File: config.mk
export PLATFORM = ihp-sg13g2
export DESIGN_NAME = decoder
export DESIGN_NICKNAME = d
export VERILOG_FILES = /design/src/rtl/decoder.sv
export SDC_FILE = /design/constraint.sdc
export NUM_CORES = 1
export LEC_CHECK = 0
export CAP_MARGIN = 30
export CORE_MARGIN = 22
export CORE_UTILIZATION = 50
export CTS_BUF_LIST = sg13g2_buf_4 sg13g2_buf_8 sg13g2_buf_16
export DETAILED_ROUTE_END_ITERATION = 7
export DONT_BUFFER_PORTS = 1
export PLACE_DENSITY = 0.71
export REMOVE_ABC_BUFFERS = 1
export SLEW_MARGIN = 20
export SYNTH_ARGS = -nofsm -noshare
export SYNTH_HDL_FRONTEND = slang
export SYNTH_SLANG_ARGS = --single-unit
File: constraint.sdc
create_clock -name clock -period 1.06 [get_ports clock]
set_clock_uncertainty 0.1 [all_clocks]
set_input_delay 0.159 -clock clock [delete_from_list [all_inputs] [get_ports clock]]
set_output_delay 0.159 -clock clock [all_outputs]
set_load 0.05 [all_outputs]
File: src/rtl/decoder.sv
// Optical line receiver: recovers fixed-format frames (start, FRAME_SIZE data bits MSB first, stop)
// from an oversampled photodetector level and presents them with irq/error/overrun flags.
`ifndef FRAME_SIZE
`define FRAME_SIZE 16
`endif

module decoder #(
    parameter int FRAME_SIZE = `FRAME_SIZE,
    parameter int BIT_PERIOD = 4
) (
    input  logic                  clock,
    input  logic                  reset,
    input  logic                  enable,
    input  logic                  sensor,
    input  logic                  ack,
    output logic [FRAME_SIZE-1:0] data,
    output logic                  irq,
    output logic                  error,
    output logic                  overrun
);

    localparam int HALF  = BIT_PERIOD / 2;
    localparam int CNT_W = (BIT_PERIOD > 1) ? $clog2(BIT_PERIOD) : 1;
    localparam int IDX_W = (FRAME_SIZE > 1) ? $clog2(FRAME_SIZE) : 1;

    localparam logic [CNT_W-1:0] CNT_HALF_LAST = CNT_W'(HALF - 1);
    localparam logic [CNT_W-1:0] CNT_BIT_LAST  = CNT_W'(BIT_PERIOD - 1);
    localparam logic [CNT_W-1:0] CNT_ONE       = CNT_W'(1);
    localparam logic [IDX_W-1:0] IDX_LAST      = IDX_W'(FRAME_SIZE - 1);
    localparam logic [IDX_W-1:0] IDX_ONE       = IDX_W'(1);

    typedef enum logic [2:0] {
        IDLE,
        START,
        DATA,
        STOP,
        WAIT_LOW
    } state_t;

    state_t                  state_reg, state_next;
    logic [CNT_W-1:0]        cnt_reg, cnt_next;
    logic [IDX_W-1:0]        idx_reg, idx_next;
    logic [FRAME_SIZE-1:0]   shift_reg, shift_next;
    logic [FRAME_SIZE-1:0]   data_reg, data_next;
    logic                    irq_reg, irq_next;
    logic                    error_reg, error_next;
    logic                    overrun_reg, overrun_next;
    logic                    sync1_reg;
    logic                    sensor_s;
    logic                    frame_good;
    logic                    frame_bad;

    // Two-flop synchronizer: the raw level is asynchronous to clock.
    always_ff @(posedge clock) begin
        if (reset) begin
            sync1_reg <= 1'b0;
            sensor_s  <= 1'b0;
        end else begin
            sync1_reg <= sensor;
            sensor_s  <= sync1_reg;
        end
    end

    always_comb begin
        state_next = state_reg;
        cnt_next   = cnt_reg;
        idx_next   = idx_reg;
        shift_next = shift_reg;
        frame_good = 1'b0;
        frame_bad  = 1'b0;

        if (!enable) begin
            state_next = IDLE;
            cnt_next   = '0;
            idx_next   = '0;
        end else begin
            case (state_reg)
                IDLE: begin
                    if (sensor_s) begin
                        state_next = START;
                        cnt_next   = '0;
                    end
                end
                START: begin
                    // Re-check at mid start bit so single-clock glitches are ignored.
                    if (cnt_reg == CNT_HALF_LAST) begin
                        cnt_next = '0;
                        if (sensor_s) begin
                            state_next = DATA;
                            idx_next   = '0;
                        end else begin
                            state_next = IDLE;
                        end
                    end else begin
                        cnt_next = cnt_reg + CNT_ONE;
                    end
                end
                DATA: begin
                    if (cnt_reg == CNT_BIT_LAST) begin
                        shift_next = {shift_reg[FRAME_SIZE-2:0], sensor_s};
                        cnt_next   = '0;
                        idx_next   = idx_reg + IDX_ONE;
                        if (idx_reg == IDX_LAST) begin
                            state_next = STOP;
                        end
                    end else begin
                        cnt_next = cnt_reg + CNT_ONE;
                    end
                end
                STOP: begin
                    if (cnt_reg == CNT_BIT_LAST) begin
                        cnt_next = '0;
                        if (!sensor_s) begin
                            frame_good = 1'b1;
                            state_next = IDLE;
                        end else begin
                            frame_bad  = 1'b1;
                            state_next = WAIT_LOW;
                        end
                    end else begin
                        cnt_next = cnt_reg + CNT_ONE;
                    end
                end
                WAIT_LOW: begin
                    // A line stuck high must not be re-framed; wait for idle first.
                    if (!sensor_s) begin
                        state_next = IDLE;
                    end
                end
                default: begin
                    state_next = IDLE;
                end
            endcase
        end
    end

    // Flag/data update: a completion in the same cycle as ack takes precedence.
    always_comb begin
        data_next    = data_reg;
        irq_next     = irq_reg;
        error_next   = error_reg;
        overrun_next = overrun_reg;

        if (frame_good) begin
            if (irq_reg && !ack) begin
                overrun_next = 1'b1;
            end else begin
                data_next = shift_reg;
                irq_next  = 1'b1;
                if (ack) begin
                    error_next   = 1'b0;
                    overrun_next = 1'b0;
                end
            end
        end else if (frame_bad) begin
            error_next = 1'b1;
            if (ack) begin
                irq_next     = 1'b0;
                overrun_next = 1'b0;
            end
        end else if (ack) begin
            irq_next     = 1'b0;
            error_next   = 1'b0;
            overrun_next = 1'b0;
        end
    end

    always_ff @(posedge clock) begin
        if (reset) begin
            state_reg   <= IDLE;
            cnt_reg     <= '0;
            idx_reg     <= '0;
            shift_reg   <= '0;
            data_reg    <= '0;
            irq_reg     <= 1'b0;
            error_reg   <= 1'b0;
            overrun_reg <= 1'b0;
        end else begin
            state_reg   <= state_next;
            cnt_reg     <= cnt_next;
            idx_reg     <= idx_next;
            shift_reg   <= shift_next;
            data_reg    <= data_next;
            irq_reg     <= irq_next;
            error_reg   <= error_next;
            overrun_reg <= overrun_next;
        end
    end

    assign data    = data_reg;
    assign irq     = irq_reg;
    assign error   = error_reg;
    assign overrun = overrun_reg;

endmodule

==> flow_summary.toml <==
[critical_path]
crit_fanout = 5
cp-start-kind = "flip-flop"
r2r-start = "cnt_reg[0]"
critPathRequiredTime_ns = 1.06
rrSetupSlack_ns = -0.02
end_kind = "flip-flop"
cp.arrival_ns = 1.08
reg2reg_depth = 5
reg2reg_to = "data[1]"
path_class = "flip-flop to flip-flop"

[floorplan]
die_area_um2 = 17800
ios = 24
die_h_um = 133
n_tap_cell = 0
start_util_pct = 51.6
die_x_um = 133
core_area_um2 = 7760
rows = 23

[sta]
drv_fanout = 0
slew_violations = 0
setup_violations = 10
fmax_ghz = 0.924
worst_pin_slew_ns = 0.238
slew_headroom_pct = 90.5
rsz0062_at_grt = "yes"
whs_ns = -0.116
tns_ns = -0.105
min_period_ns = 1.08
layout_setup_ws_ns = -0.0218
finalCritPeriodShare_pct = 102
finalHoldViolations = 36

[status]
violations = "hold timing, setup timing"
status = "finished, violations left"

[finish]
nNetsFinal = 346
multi_input_area_um2 = 1670
seqCellArea_um2 = 2260
diodes = 0
areaGrowthSynthToFinish_pct = 25.8
post-route-util_pct = 64.9
num-fill-cells = 419
drive_above_1_share_pct = 22.6

[clocking]
clk_pin_slew_ns = 0.05
hold_buffers = 3
clockBufferDepth = 2
cts_inserted_buffers = 9
clock_sinks = 46
cts_tree = "built"
cts_root_buffer = "buf_4"
clock_latency_ns = 0.23
htree_levels = 3

[synthesis]
synth_mux_area_share_pct = 0.453
syn_area_per_cell_um2 = 17.0
synthTopCellsByArea = "dfrbpq_1, nand2_1, a21oi_1, a21oi_2, nand2_2"
synth_xor_area_share_pct = 0
synth_comb_area_leader = "simple AND/OR/NAND/NOR gates"
synth_top_area_share_pct = 56.3
synth_compound_area_share_pct = 13.2
synth_top_area_cell = "dfrbpq_1"
synth_area_um2 = 4000
ys_seq_area_share_pct = 56.3
ys_seq_elements = 46
synth_top_flop_cell = "dfrbpq_1"
yosysWarnings = 1
ys_types = 29
synthCells = 236
synthSimpleGateAreaFrac_pct = 25.4

[drt]
routed_wl_um = 6950
wl_per_cell_um = 20.4
drt_pass1_iterations = 4
drt-initial-drc-count = 77
num_vias = 1822
ant_nets = 0
drc = 0
viasPerCell = 5.34

[placement]
gp_congestion = 0.477
port_buffers = 0
pre_cts_slack_ns = -0.0747
hpwl_um = 5220

[run]
cap_violations = 0

[min_path]
holdPathStages = 1
min_to = "data[6]"
hold_path.startpoint = "reset"
hp-class = "input port to flip-flop"

[global_route]
antenna_found_initial = 0
overflow = 0
grt_max_degree = 40
grt_first_pass_wirelength_um = 11200
grt_use_total_pct = 5.63
grt_pass1_vias = 1899

[pwr]
leakagePower_nw = 187
peakVddDrop_mv = 7.52
power_w = 0.00308
powerDensity_nw_per_um2 = 612
worst max-delay path, stage by stage (launching register included):
cell,delay [ns]
dfrbpq_2,0.21
and4_1,0.19
and4_2,0.21
buf_2,0.12
nand2_1,0.06
a21oi_1,0.07
synth_stat cells, types with 3 or more instances:
cell / count
a22oi_1: 5
nand2b_1: 3
nor3_1: 4
a21oi_1: 28
nand3_1: 5
inv_1: 7
nand2_2: 10
and2_1: 6
and4_1: 3
nor2_1: 9
buf_2: 3
nand2_1: 60
buf_1: 9
o21ai_1: 5
dfrbpq_1: 46
a21oi_2: 10
nor2b_1: 4
nand4_1: 3
how the worst max path moves through the flow:
stage / from / end / slack, ns
2_1_floorplan: state_reg[1] / shift_reg[0] / -0.35
3_3_place_gp: cnt_reg[0] / data[6] / -0.01
3_5_place_dp: cnt_reg[0] / data[10] / -0.07
4_1_cts: cnt_reg[1] / data[6] / -0.008
5_1_grt: cnt_reg[0] / data[1] / -0.08
6_report: cnt_reg[0] / data[1] / -0.02
final cells by class:
class | count | area share, %
clock buffers | 9 | 2.59
clock inverters | 2 | 0.216
inverters | 7 | 0.757
multi-input cells | 168 | 33.3
flip-flops and latches | 46 | 44.9
tie cells | 46 | 6.63
repair buffers | 63 | 11.6
cell usage in the layout, fill, tap and decap left out, drive strengths merged, types with 6 or more instances in the layout:
master,instances
and2,6
inv,9
nand2,70
a21oi,38
buf,69
dfrbpq,46
nor2,9
tiehi,46
power breakdown:
group          internal [W]  switching (W)
clock              0.000318       0.000364
sequential          0.00235     0.00000292
combinational     0.0000163      0.0000355
total               0.00268       0.000403
metrics by stage:
step | cell area, um2 | hold slack [ns] | std cells
3_3_place_gp | 4610 | 0.120 | 322
2_1_floorplan | 4190 | 0.109 | 267
3_5_place_dp | 4610 | 0.124 | 322
5_1_grt | 5030 | -0.128 | 341
4_1_cts | 4880 | -0.110 | 339
6_report | 5030 | -0.116 | 341
cells by family (layout without fill, tap and decap cells):
logic type / Yosys count / in the layout
flops: 46 / 46
other cells: 1 / 46
compound gates: 50 / 50
simple gates: 117 / 117
buf+inv: 21 / 81
mux: 1 / 1
routing by layer:
layer / global-route usage [%] / share of wire [%] / wire length [um] / vias up
Metal1: - / - / - / 997
Metal2: 15.4 / 57 / 3930 / 796
Metal3: 8.11 / 41 / 2850 / 29
Metal4: 0 / 2.5 / 172 / 0
Metal5: 0 / 0 / 0 / -
repair_timing:
action                                  4_1_cts  5_1_grt
endpoints found under the hold margin        37       35
endpoints found under the setup margin       34       41
pin swaps                                     9        8
cloned                                        0        0
gates resized for setup                      18       28
setup buffers                                 3        3
Power figures use the tool's default switching activity.
